==> src/rtl/pwr_seq_ctrl.sv <==
// Ordered power-rail sequencer: one shared tick timer for per-rail on/off delays and power-good timeouts.
// Optional PWR_SEQ_PG_DEGLITCH_EN: 3-clk low filter on pg_in loss detection.
module pwr_seq_ctrl #(
  parameter int unsigned NUM_RAILS = 4,
  parameter int unsigned CNTR_NBITS = 8,
  parameter logic [CNTR_NBITS-1:0] PG_TIMEOUT = CNTR_NBITS'(200)
) (
  input  logic                            clk,
  input  logic                            reset,
  input  logic                            tick,
  input  logic                            pwr_on_req,
  input  logic [NUM_RAILS*CNTR_NBITS-1:0] dly_cfg,
  input  logic [NUM_RAILS-1:0]            pg_in,
  output logic [NUM_RAILS-1:0]            rail_en,
  output logic                            seq_done,
  output logic                            fault,
  output logic [3:0]                      fault_rail,
  output logic [2:0]                      state_o
);

  localparam int unsigned IDX_W = (NUM_RAILS > 1) ? $clog2(NUM_RAILS) : 1;
  localparam logic [IDX_W-1:0] LAST_IDX = IDX_W'(NUM_RAILS - 1);
  localparam logic [CNTR_NBITS-1:0] TIMER_MAX = '1;

  typedef enum logic [2:0] {
    S_IDLE   = 3'd0,
    S_UP_DLY = 3'd1,
    S_UP_PG  = 3'd2,
    S_ON     = 3'd3,
    S_DN_DLY = 3'd4,
    S_FAULT  = 3'd5
  } state_t;

  state_t                  state, state_nxt;
  logic [IDX_W-1:0]        idx, idx_nxt;
  logic [CNTR_NBITS-1:0]   timer;
  logic [NUM_RAILS-1:0]    rail_en_nxt;
  logic [3:0]              fault_rail_nxt;
  logic [CNTR_NBITS-1:0]   dly_arr [NUM_RAILS];
  logic [NUM_RAILS-1:0]    pg_ok;
  logic [NUM_RAILS-1:0]    lost_mask;
  logic [NUM_RAILS-1:0]    pg_lost;
  logic                    lost_any;
  logic [3:0]              lost_idx;
  logic                    dly_hit;
  logic                    pg_timeout;

  for (genvar g = 0; g < NUM_RAILS; g++) begin : g_dly
    assign dly_arr[g] = dly_cfg[g*CNTR_NBITS +: CNTR_NBITS];
  end

`ifdef PWR_SEQ_PG_DEGLITCH_EN
  // A rail is lost only once pg_in has been low for three consecutive clocks.
  logic [NUM_RAILS-1:0] pg_d1, pg_d2;

  always_ff @(posedge clk or posedge reset) begin
    if (reset) begin
      pg_d1 <= '0;
      pg_d2 <= '0;
    end else begin
      pg_d1 <= pg_in;
      pg_d2 <= pg_d1;
    end
  end

  assign pg_ok = pg_in | pg_d1 | pg_d2;
`else
  assign pg_ok = pg_in;
`endif

  // Rails watched for power-good loss: all of them in ON, those below idx in UP_PG.
  always_comb begin
    lost_mask = '0;
    for (int i = 0; i < int'(NUM_RAILS); i++) begin
      if (state == S_ON || (state == S_UP_PG && IDX_W'(i) < idx)) begin
        lost_mask[i] = 1'b1;
      end
    end
  end

  assign pg_lost  = ~pg_ok & lost_mask;
  assign lost_any = |pg_lost;

  always_comb begin
    lost_idx = '0;
    for (int i = int'(NUM_RAILS) - 1; i >= 0; i--) begin
      if (pg_lost[i]) begin
        lost_idx = 4'(i);
      end
    end
  end

  assign dly_hit    = tick && (timer == dly_arr[idx]);
  assign pg_timeout = tick && (timer == PG_TIMEOUT) && !pg_in[idx];

  // Next-state, next-index and next-output decode.
  always_comb begin
    state_nxt      = state;
    idx_nxt        = idx;
    rail_en_nxt    = rail_en;
    fault_rail_nxt = fault_rail;

    case (state)
      S_IDLE: begin
        if (pwr_on_req) begin
          idx_nxt   = '0;
          state_nxt = S_UP_DLY;
        end
      end

      S_UP_DLY: begin
        if (!pwr_on_req) begin
          if (idx == '0) begin
            state_nxt = S_IDLE;
          end else begin
            idx_nxt   = idx - IDX_W'(1);
            state_nxt = S_DN_DLY;
          end
        end else if (dly_hit) begin
          rail_en_nxt[idx] = 1'b1;
          state_nxt        = S_UP_PG;
        end
      end

      S_UP_PG: begin
        if (lost_any) begin
          fault_rail_nxt = lost_idx;
          state_nxt      = S_FAULT;
        end else if (pg_timeout) begin
          fault_rail_nxt = 4'(idx);
          state_nxt      = S_FAULT;
        end else if (!pwr_on_req) begin
          state_nxt = S_DN_DLY;
        end else if (pg_in[idx]) begin
          if (idx == LAST_IDX) begin
            state_nxt = S_ON;
          end else begin
            idx_nxt   = idx + IDX_W'(1);
            state_nxt = S_UP_DLY;
          end
        end
      end

      S_ON: begin
        if (lost_any) begin
          fault_rail_nxt = lost_idx;
          state_nxt      = S_FAULT;
        end else if (!pwr_on_req) begin
          idx_nxt   = LAST_IDX;
          state_nxt = S_DN_DLY;
        end
      end

      S_DN_DLY: begin
        if (dly_hit) begin
          rail_en_nxt[idx] = 1'b0;
          if (idx == '0) begin
            state_nxt = S_IDLE;
          end else begin
            idx_nxt = idx - IDX_W'(1);
          end
        end
      end

      S_FAULT: begin
        if (!pwr_on_req) begin
          state_nxt = S_IDLE;
        end
      end

      default: begin
        state_nxt = S_IDLE;
      end
    endcase

    // FAULT and IDLE never hold any rail enabled.
    if (state_nxt == S_FAULT || state_nxt == S_IDLE) begin
      rail_en_nxt = '0;
    end
  end

  always_ff @(posedge clk or posedge reset) begin
    if (reset) begin
      state      <= S_IDLE;
      idx        <= '0;
      timer      <= '0;
      rail_en    <= '0;
      seq_done   <= 1'b0;
      fault      <= 1'b0;
      fault_rail <= '0;
    end else begin
      state      <= state_nxt;
      idx        <= idx_nxt;
      rail_en    <= rail_en_nxt;
      seq_done   <= (state_nxt == S_ON);
      fault      <= (state_nxt == S_FAULT);
      fault_rail <= fault_rail_nxt;
      if ((state_nxt != state) || (idx_nxt != idx)) begin
        timer <= '0;
      end else if (tick && (timer != TIMER_MAX)) begin
        timer <= timer + CNTR_NBITS'(1);
      end
    end
  end

  assign state_o = state;

endmodule

==> config.mk <==
export PLATFORM = ihp-sg13g2
export DESIGN_NAME = pwr_seq_ctrl
export DESIGN_NICKNAME = d
export VERILOG_FILES = /design/src/rtl/pwr_seq_ctrl.sv
export SDC_FILE = /design/constraint.sdc
export NUM_CORES = 1
export LEC_CHECK = 0
export ABC_AREA = 1
export BUFFER_PORTS_ARGS = -buffer_cell sg13g2_buf_1
export CAP_MARGIN = 5
export CORE_MARGIN = 35
export CORE_UTILIZATION = 40
export CTS_CLUSTER_DIAMETER = 120
export CTS_CLUSTER_SIZE = 4
export DETAILED_ROUTE_END_ITERATION = 6
export PLACE_DENSITY = 0.68
export SKIP_CTS_REPAIR_TIMING = 1
export SLEW_MARGIN = 40
export SYNTH_ARGS = -nofsm -noshare
export SYNTH_HDL_FRONTEND = slang
export SYNTH_SLANG_ARGS = --single-unit
==> constraint.sdc <==
create_clock -name clk -period 2.36 [get_ports clk]
set_clock_uncertainty 0.2 [all_clocks]
set_input_delay 0.354 -clock clk [delete_from_list [all_inputs] [get_ports clk]]
set_output_delay 0.354 -clock clk [all_outputs]
set_load 0.02 [all_outputs]
==> out/metrics.yaml, run 1 <==
clock_network:
  clk_latency_ps: 200
  cts_buffer_depth: 2
  clkTransAtPathRegs_ps: 50
  cts-root-buf: "buf_4"
  htree_levels: 2
  cts_tree: "built"
  cts_made_buffers: 5
  cts_sinks: 21
floorplan:
  die_w_um: 167
  fp.dieH_um: 167
  tap_cells: 0
  start_util: 0.428
  io_pins: 53
  core_um2: 8710
  rows: 24
  die_area_um2: 27700
synthesis:
  synth.avg_cell_area_um2: 11.4
  netlist_top_cells_count: "nand2_1, nor2_1, inv_1"
  synth.distinct_cells: 27
  yosysTopAreaCell: "dfrbpq_1"
  netlist_area_um2: 3720
  synth_most_common_cell: "nand2_1"
  ys_ff_latch: 21
  synth_top_area_frac: 0.276
  synth-seq-area-share: 0.276
  yosysWarnings: 1
  netlist_instances: 327
  synth_area_leaders: "dfrbpq_1, nand2_1, nor2_1"
  ys.flop_type: "dfrbpq_1"
finish:
  drive_above_1_share: 0.0997
  diodes: 0
  fin_nets: 430
  fin_util: 0.473
  area_growth_pct: 10.7
drt:
  dr.pass1.iters: 4
  num_vias: 2186
  ant_nets: 0
  wl_per_cell_um: 23.3
  drt_iter0_drc: 116
  drt_wl_total_um: 9110
  via_per_inst: 5.59
  drc: 0
placed_design:
  hpwlAfterDp_um: 7780
  io_buffers: 50
  gp_congestion: 0.535
  place_ws_ps: 102
critical_path:
  reg2reg_to: "timer[2]$_DFFE_PP0P_"
  critical_path_required_ps: 2220
  rrSetupSlack_ps: 240
  rr_startpoint: "idx[1]$_DFF_PP0_"
  start_kind: "register"
  cp_max_fo: 8
  r2r_cells: 15
  worstPathArrival_ps: 1980
  crit_path_end_kind: "register"
  path_class: "reg -> reg"
sta:
  timing.final.ws_setup_ps: 238
  worstMarginPinSlew_ps: 388
  rsz0062_at_grt: "no"
  min_period_ps: 2120
  fin_setup_tns_ps: 0
  maxSlewHeadroom: 0.845
  drv_fanout: 0
  fmax_mhz: 471
  hold_ws_ps: 101
  slew_violations: 0
  setup_viol: 0
  finalHoldViolCount: 0
  fin_crit_sh: 0.899
worst_hold_path:
  min_to: "rail_en[3]$_DFFE_PP0P_"
  min_path_type: "reg -> reg"
  worstHoldStart: "rail_en[3]$_DFFE_PP0P_"
  hold-path-cell-count: 2
pwr:
  ir_worst_vdd_uv: 3560
  pwr-share-seq: 0.539
  clockPowerShare: 0.161
  power.share.combinational: 0.300
  p_leak_nw: 298
  power.internal_mw: 0.731
  p_sw_mw: 0.308
  p_sw_frac: 0.296
  powerDensity_nw_per_um2: 252
global_routing:
  grt_pass1_vias: 2250
  grt.overflow.total: 0
  antenna_found_initial: 0
  grt_max_degree: 9
  grt_pass1_wl_um: 14200
  grt_util_all_layers: 0.0440
flow_run:
  drv_cap: 0
run_status:
  outcome: "finished, final reports clean"
-- worst max path at each step --
stage	from	end	slack [ps]	cells past startpoint
floorplan	idx[1]$_DFF_PP0_	timer[0]$_DFFE_PP0P_	610	16
global placement	idx[1]$_DFF_PP0_	timer[6]$_DFFE_PP0P_	200	14
detailed placement	idx[1]$_DFF_PP0_	timer[7]$_DFFE_PP0P_	100	14
CTS	idx[1]$_DFF_PP0_	timer[7]$_DFFE_PP0P_	50	14
global route	idx[1]$_DFF_PP0_	timer[2]$_DFFE_PP0P_	60	16
finish	idx[1]$_DFF_PP0_	timer[2]$_DFFE_PP0P_	240	15
-- registers in the layout, indices dropped and copies added, names as in the netlist --
| signal | flops |
|---|---|
| timer | 8 |
| rail_en | 4 |
| state_o | 3 |
| fault_rail | 2 |
| idx | 2 |
| fault | 1 |
| seq_done | 1 |
-- cell type report --
class | count | area (um^2)
Sequential cell | 21 | 1030
Clock inverter | 3 | 16.3
Inverter | 36 | 212
Multi-Input combinational cell | 259 | 2300
Tie cell | 2 | 14.5
Timing Repair Buffer | 65 | 479
Clock buffer | 5 | 72.6
Fill cell | 565 | 4590
-- power by group through the flow --
| stage | Clock [mW] | Combinational, mW | Sequential [mW] |
|---|---|---|---|
| after global placement | 0 | 0.288 | 0.565 |
| after CTS | 0.173 | 0.297 | 0.559 |
| after detailed placement | 0 | 0.294 | 0.566 |
| after global routing | 0.186 | 0.349 | 0.562 |
| final | 0.167 | 0.312 | 0.559 |
| after floorplan | 0 | 0.214 | 0.571 |
-- metrics by stage --
| step | instances | instance area, um^2 | power [mW] |
|---|---|---|---|
| floorplan | 328 | 3730 | 0.784 |
| global placement | 382 | 4020 | 0.853 |
| detailed placement | 382 | 4020 | 0.860 |
| CTS | 390 | 4110 | 1.03 |
| global route | 391 | 4120 | 1.10 |
| finish | 391 | 4120 | 1.04 |
-- logic make-up after synthesis --
| kind of cell | Yosys count | share of synthesized area |
|---|---|---|
| buffers and inverters | 46 | 0.105 |
| AND/OR/NAND/NOR | 216 | 0.493 |
| flip-flops | 21 | 0.276 |
| other | 1 | 0.00195 |
| XOR/XNOR | 9 | 0.0351 |
| AO/OA/AOI/OAI | 34 | 0.0891 |
-- worst max-delay path: stages, from the launching register on --
cell and delay, ps:
dfrbpq_1 290, buf_1 190, nor3_1 80, nor2_1 100, nand2_1 60, nand2_1 40, nand2_1 80, nor2_1 110
nand3_1 120, nor2b_2 80, nand2_1 80, o21ai_1 50, nand2_1 80, nand2_2 50, xnor2_1 280, nor3_1 120
-- layer usage --
| metal | global-route usage | wire, um | share of wire | vias to the layer above |
|---|---|---|---|---|
| Metal1 | - | - | - | 1193 |
| Metal2 | 0.103 | 4480 | 0.49 | 963 |
| Metal3 | 0.0759 | 4450 | 0.49 | 30 |
| Metal4 | 0 | 188 | 0.021 | 0 |
| Metal5 | 0 | 0 | 0 | - |
-- layout by cell type (no fill, tap or decap), types with 3 or more instances in the layout --
cell type  count
a21o_1         3
o21ai_1       15
inv_1         34
a22oi_1        4
buf_1         64
nand4_1        6
dfrbpq_1      21
buf_4          6
nor2_2         6
nor2_1        35
xnor2_1        9
nand3b_1       3
nor3_1        19
nor2b_1       10
nand2_1       82
a21oi_1       11
inv_2          3
nand2_2       15
nor2b_2        7
nand3_1       28
(Power assumes the default switching activity.)
==> inputs of run 2 (changes only) <==
==> constraint.sdc (replaced) <==
create_clock -name clk -period 2.7 [get_ports clk]
set_clock_uncertainty 0.2 [all_clocks]
set_input_delay 0.27 -clock clk [delete_from_list [all_inputs] [get_ports clk]]
set_output_delay 0.27 -clock clk [all_outputs]
set_load 0.02 [all_outputs]
==> out/metrics.yaml, run 2 (synthesis results as in run 1) <==
clock_network:
  htree_levels: 2  # unchanged
  clk_latency_ps: 190  # about the same
  cts-root-buf: "buf_4"
  cts_tree: "built"
  cts_sinks: 21  # unchanged
  cts_made_buffers: 5  # unchanged
  cts_buffer_depth: 2  # unchanged
  clkTransAtPathRegs_ps: 50  # about the same
finish:
  fin_nets: 426  # -0.93%
  final_cell_mix: "nand2_1, buf_1, nor2_1"
  fill_cells: 576  # +1.9%
  area_growth_pct: 9.74
  layout.cells.most_common: "nand2_1"
  diodes: 0  # unchanged
  drive_above_1_share: 0.101  # +0.00103
  largest_reg_flops: 8  # unchanged
  top_register: "timer"
  fin_util: 0.469  # -0.00396
critical_path:
  cp_top_family: "simple AND/OR/NAND/NOR gates"
  rrSetupSlack_ps: 280  # +40 ps
  worst_path_max_delay_cell: "nand4_1"
  start_kind: "register"
  cp_max_fo: 8  # unchanged
  path_class: "reg -> reg"
  reg2reg_to: "timer[4]$_DFFE_PP0P_"
  crit_chain: "buf_2, buf_1, nor3_1, nor2_1, nand3_1, nand2_2, nand3_1, nor2_1, nand2_2, nand2_2, nand3_1, a21oi_1, nand4_1, nor3_1"
  worstPathArrival_ps: 2270  # +290 ps
  rr_startpoint: "idx[1]$_DFF_PP0_"
  cpPeakStageDelay_ps: 390  # +100 ps
  r2r_cells: 14  # -1
  crit_path_end_kind: "register"
  critical_path_required_ps: 2540  # +320 ps
  worst-path-buf-inv: 2  # +1
placed_design:
  place_ws_ps: 304  # +203 ps
  hpwlAfterDp_um: 7620  # -2.0%
  io_buffers: 50  # unchanged
  gp_congestion: 0.540  # +0.95%
floorplan:
  rows: 24  # unchanged
  core_um2: 8710  # unchanged
  io_pins: 53  # unchanged
  tap_cells: 0  # unchanged
  die_w_um: 167  # unchanged
  start_util: 0.428  # unchanged
  fp.dieH_um: 167  # unchanged
  die_area_um2: 27700  # unchanged
sta:
  rsz0062_at_grt: "no"
  fin_crit_sh: 0.897  # -0.00205
  setup_viol: 0  # unchanged
  maxSlewHeadroom: 0.813  # -0.0319
  fmax_mhz: 413  # -12%
  worstMarginPinSlew_ps: 468  # +80.1 ps
  hold_ws_ps: 105  # +3.79 ps
  slew_violations: 0  # unchanged
  fin_setup_tns_ps: 0  # unchanged
  min_period_ps: 2420  # +300 ps
  drv_fanout: 0  # unchanged
  timing.final.ws_setup_ps: 277  # +39.8 ps
  finalHoldViolCount: 0  # unchanged
flow_run:
  drv_cap: 0  # unchanged
drt:
  dr.pass1.iters: 4  # unchanged
  drc: 0  # unchanged
  ant_nets: 0  # unchanged
  num_vias: 2146  # -1.8%
  via_per_inst: 5.55  # -0.82%
  wl_per_cell_um: 23.0  # -1.5%
  drt_wl_total_um: 8880  # -2.5%
  drt_iter0_drc: 93  # -20%
global_routing:
  antenna_found_initial: 0  # unchanged
  grt_pass1_wl_um: 13900  # -2.1%
  grt_util_all_layers: 0.0436  # -0.000484
  grt_pass1_vias: 2261  # +0.49%
  grt_max_degree: 9  # unchanged
  grt.overflow.total: 0  # unchanged
pwr:
  ir_worst_vdd_uv: 2440  # -31%
  p_leak_nw: 296  # -0.46%
  powerDensity_nw_per_um2: 218  # -14%
worst_hold_path:
  worstHoldStart: "rail_en[3]$_DFFE_PP0P_"
  min_path_type: "reg -> reg"
  hold-path-cell-count: 2  # unchanged
  min_to: "rail_en[3]$_DFFE_PP0P_"
run_status:
  outcome: "finished, final reports clean"
-- run 2: worst max-delay path by stage --
stage                           from                    to  slack (ps)  cells after the start
global route        idx[1]$_DFF_PP0_  timer[0]$_DFFE_PP0P_          20                     14
global placement    idx[1]$_DFF_PP0_  timer[5]$_DFFE_PP0P_         340                     14
finish              idx[1]$_DFF_PP0_  timer[4]$_DFFE_PP0P_         280                     14
floorplan           idx[1]$_DFF_PP0_  timer[0]$_DFFE_PP0P_         950                     16
CTS                 idx[1]$_DFF_PP0_  timer[7]$_DFFE_PP0P_         270                     14
detailed placement  idx[1]$_DFF_PP0_  timer[7]$_DFFE_PP0P_         300                     14
-- run 2: through the flow --
stage | std cells | total power, mW | area, um^2
3_3_place_gp | 379 | 0.749 | 4000
2_1_floorplan | 328 | 0.686 | 3730
5_1_grt | 387 | 0.945 | 4090
6_report | 387 | 0.890 | 4090
4_1_cts | 387 | 0.895 | 4090
3_5_place_dp | 379 | 0.751 | 4000
-- run 2: final cells by class --
class / instances / area, um^2 / share of cell area
Inverter: 36 / 212 / 0.0519
Clock buffer: 5 / 72.6 / 0.0178
Sequential cell: 21 / 1030 / 0.252
Clock inverter: 3 / 16.3 / 0.00399
Tie cell: 2 / 14.5 / 0.00355
Timing Repair Buffer: 61 / 445 / 0.109
Multi-Input combinational cell: 259 / 2300 / 0.562
-- run 2: routing by layer --
| layer | GRT usage | vias to the layer above | wire length [um] |
|---|---|---|---|
| Metal5 | 0 | - | 0 |
| Metal2 | 0.0985 | 939 | 4190 |
| Metal1 | - | 1180 | - |
| Metal4 | 0 | 0 | 152 |
| Metal3 | 0.0776 | 27 | 4530 |
-- run 2: worst register-to-register path: stages (launching register included) --
cell and delay [ps]:
dfrbpq_1 290, buf_2 180, buf_1 170, nor3_1 80, nor2_1 90, nand3_1 100
nand2_2 60, nand3_1 80, nor2_1 110, nand2_2 90, nand2_2 40, nand3_1 140
a21oi_1 100, nand4_1 390, nor3_1 160
-- run 2: where the power goes --
group,internal (mW),switching (mW)
Combinational,0.0912,0.166
Sequential,0.466,0.0226
Clock,0.0716,0.0727
Total,0.628,0.261
==> inputs of run 3 (changes only) <==
--- a/config.mk
+++ b/config.mk
@@ -13,7 +13,9 @@
 export CTS_CLUSTER_DIAMETER = 120
 export CTS_CLUSTER_SIZE = 4
 export DETAILED_ROUTE_END_ITERATION = 6
+export GPL_ROUTABILITY_DRIVEN = 0
 export PLACE_DENSITY = 0.68
+export SETUP_SLACK_MARGIN = 0.3
 export SKIP_CTS_REPAIR_TIMING = 1
 export SLEW_MARGIN = 40
 export SYNTH_ARGS = -nofsm -noshare
==> out/metrics.yaml, run 3 (synthesis results as in run 1) <==
critical_path:
  rrSetupSlack_ps: 550  # +280 ps
  cp_max_fo: 8  # unchanged
  worstSetupEndpoint: "rail_en[1]$_DFFE_PP0P_"
  r2r_cells: 17  # +3
  rr_startpoint: "idx[1]$_DFF_PP0_"
  crit_path_end_kind: "register"
  critical_path_required_ps: 2570  # +30 ps
  reg2reg_to: "rail_en[1]$_DFFE_PP0P_"
  critPathLaunch: "idx[1]$_DFF_PP0_"
  worstPathArrival_ps: 2020  # -250 ps
  start_kind: "register"
  path_class: "reg -> reg"
floorplan:
  io_pins: 53  # unchanged
  tap_cells: 0  # unchanged
  die_w_um: 167  # unchanged
  start_util: 0.428  # unchanged
  core_um2: 8710  # unchanged
  fp.dieH_um: 167  # unchanged
  rows: 24  # unchanged
  die_area_um2: 27700  # unchanged
clock_network:
  clkTransAtPathRegs_ps: 50  # about the same
  cts-root-buf: "buf_4"
  cts_buffer_depth: 2  # unchanged
  cts_sinks: 21  # unchanged
  htree_levels: 2  # unchanged
  clk_latency_ps: 190  # about the same
  cts_made_buffers: 5  # unchanged
  cts_tree: "built"
sta:
  drv_fanout: 0  # unchanged
  slew_violations: 0  # unchanged
  worstMarginPinSlew_ps: 330  # -138 ps
  setup_viol: 0  # unchanged
  fin_setup_tns_ps: 0  # unchanged
  fin_crit_sh: 0.795  # -0.102
  maxSlewHeadroom: 0.868  # +0.0550
  min_period_ps: 2150  # -275 ps
  rsz0062_at_grt: "no"
  finalHoldViolCount: 0  # unchanged
  fmax_mhz: 466  # +13%
drt:
  dr.pass1.iters: 4  # unchanged
  drt_wl_total_um: 8950  # +0.81%
  wl_per_cell_um: 22.8  # -0.48%
  num_vias: 2171  # +1.2%
  ant_nets: 0  # unchanged
  drt_iter0_drc: 98  # +5.4%
  drc: 0  # unchanged
  via_per_inst: 5.54  # -0.13%
finish:
  final_cell_mix: "nand2_1, buf_1, nor2_1"
  regArea_um2: 1030  # +0.18%
  diodes: 0  # unchanged
  area_growth_pct: 11.6
  fill_cells: 569  # -1.2%
  drive_above_1_share: 0.110  # +0.00892
  multiInputGateArea_um2: 2300  # unchanged
  largest_reg_flops: 8  # unchanged
  top_register: "timer"
  layout.cells.most_common: "nand2_1"
  fin_nets: 431  # +1.2%
  final_area_um2: 4160  # +1.7%
placed_design:
  place_area_um2: 4000  # unchanged
  io_buffers: 50  # unchanged
  hpwlAfterDp_um: 7620  # unchanged
pwr:
  powerDensity_nw_per_um2: 217  # -0.23%
  p_total_mw: 0.903  # +1.5%
  p_leak_nw: 294  # -0.87%
  ir_worst_vdd_uv: 2440  # -0.28%
global_routing:
  grt.overflow.total: 0  # unchanged
  grt_pass1_wl_um: 13900  # unchanged
  grt_max_degree: 9  # unchanged
  antenna_found_initial: 0  # unchanged
  grt_util_all_layers: 0.0436  # unchanged
  grt_pass1_vias: 2261  # unchanged
worst_hold_path:
  min_path_type: "reg -> reg"
flow_run:
  drv_cap: 0  # unchanged
run_status:
  outcome: "finished, final reports clean"
## run 3: cell type report
type | count | share of cell area
Inverter | 36 | 0.0511
Multi-Input combinational cell | 259 | 0.553
Sequential cell | 21 | 0.248
Clock inverter | 3 | 0.00393
Tie cell | 2 | 0.00349
Clock buffer | 5 | 0.0175
Timing Repair Buffer | 66 | 0.123
## run 3: how the worst min path moves through the flow
stage               slack [ps]                    from                      to  cells past startpoint
floorplan                  100    timer[7]$_DFFE_PP0P_    timer[7]$_DFFE_PP0P_                      2
global placement            90  rail_en[1]$_DFFE_PP0P_  rail_en[1]$_DFFE_PP0P_                      2
detailed placement          90  rail_en[2]$_DFFE_PP0P_  rail_en[2]$_DFFE_PP0P_                      2
CTS                        110                    tick    timer[7]$_DFFE_PP0P_                      3
global route               120  rail_en[2]$_DFFE_PP0P_  rail_en[2]$_DFFE_PP0P_                      2
finish                     100  rail_en[3]$_DFFE_PP0P_  rail_en[3]$_DFFE_PP0P_                      2
## run 3: through the flow
step	utilization	hold WS [ps]	worst slack [ps]	cells
2_1_floorplan	-	99.5	955	328
3_5_place_dp	0.459	94.2	304	379
6_report	0.477	105	553	392
3_3_place_gp	0.459	92.0	344	379
4_1_cts	0.469	105	266	387
5_1_grt	0.477	118	330	392
## run 3: layer usage
| metal | wire (um) | up-vias | GRT usage |
|---|---|---|---|
| Metal5 | 28 | - | 0 |
| Metal4 | 133 | 2 | 0 |
| Metal3 | 4500 | 21 | 0.0776 |
| Metal2 | 4300 | 954 | 0.0985 |
| Metal1 | - | 1194 | - |
## run 3: power by group
group | switching (mW) | internal, mW | total, mW
combinational | 0.168 | 0.102 | 0.270
clock | 0.0724 | 0.0716 | 0.144
sequential | 0.0231 | 0.466 | 0.489
total | 0.264 | 0.639 | 0.903
## run 3: worst max-delay path, stage by stage (launching register included)
cell and delay, ps:
dfrbpq_2 240, buf_2 150, buf_1 180, nor3_1 80
nor2_1 90, nand2_1 60, nand2_1 40, nand2_1 80
nor2_1 110, nor2b_1 130, nand3_1 80, nand2_1 70
nand2_1 60, nor2b_1 110, nand2_1 80, nand2_1 70
nand4_1 130, nand2_1 60
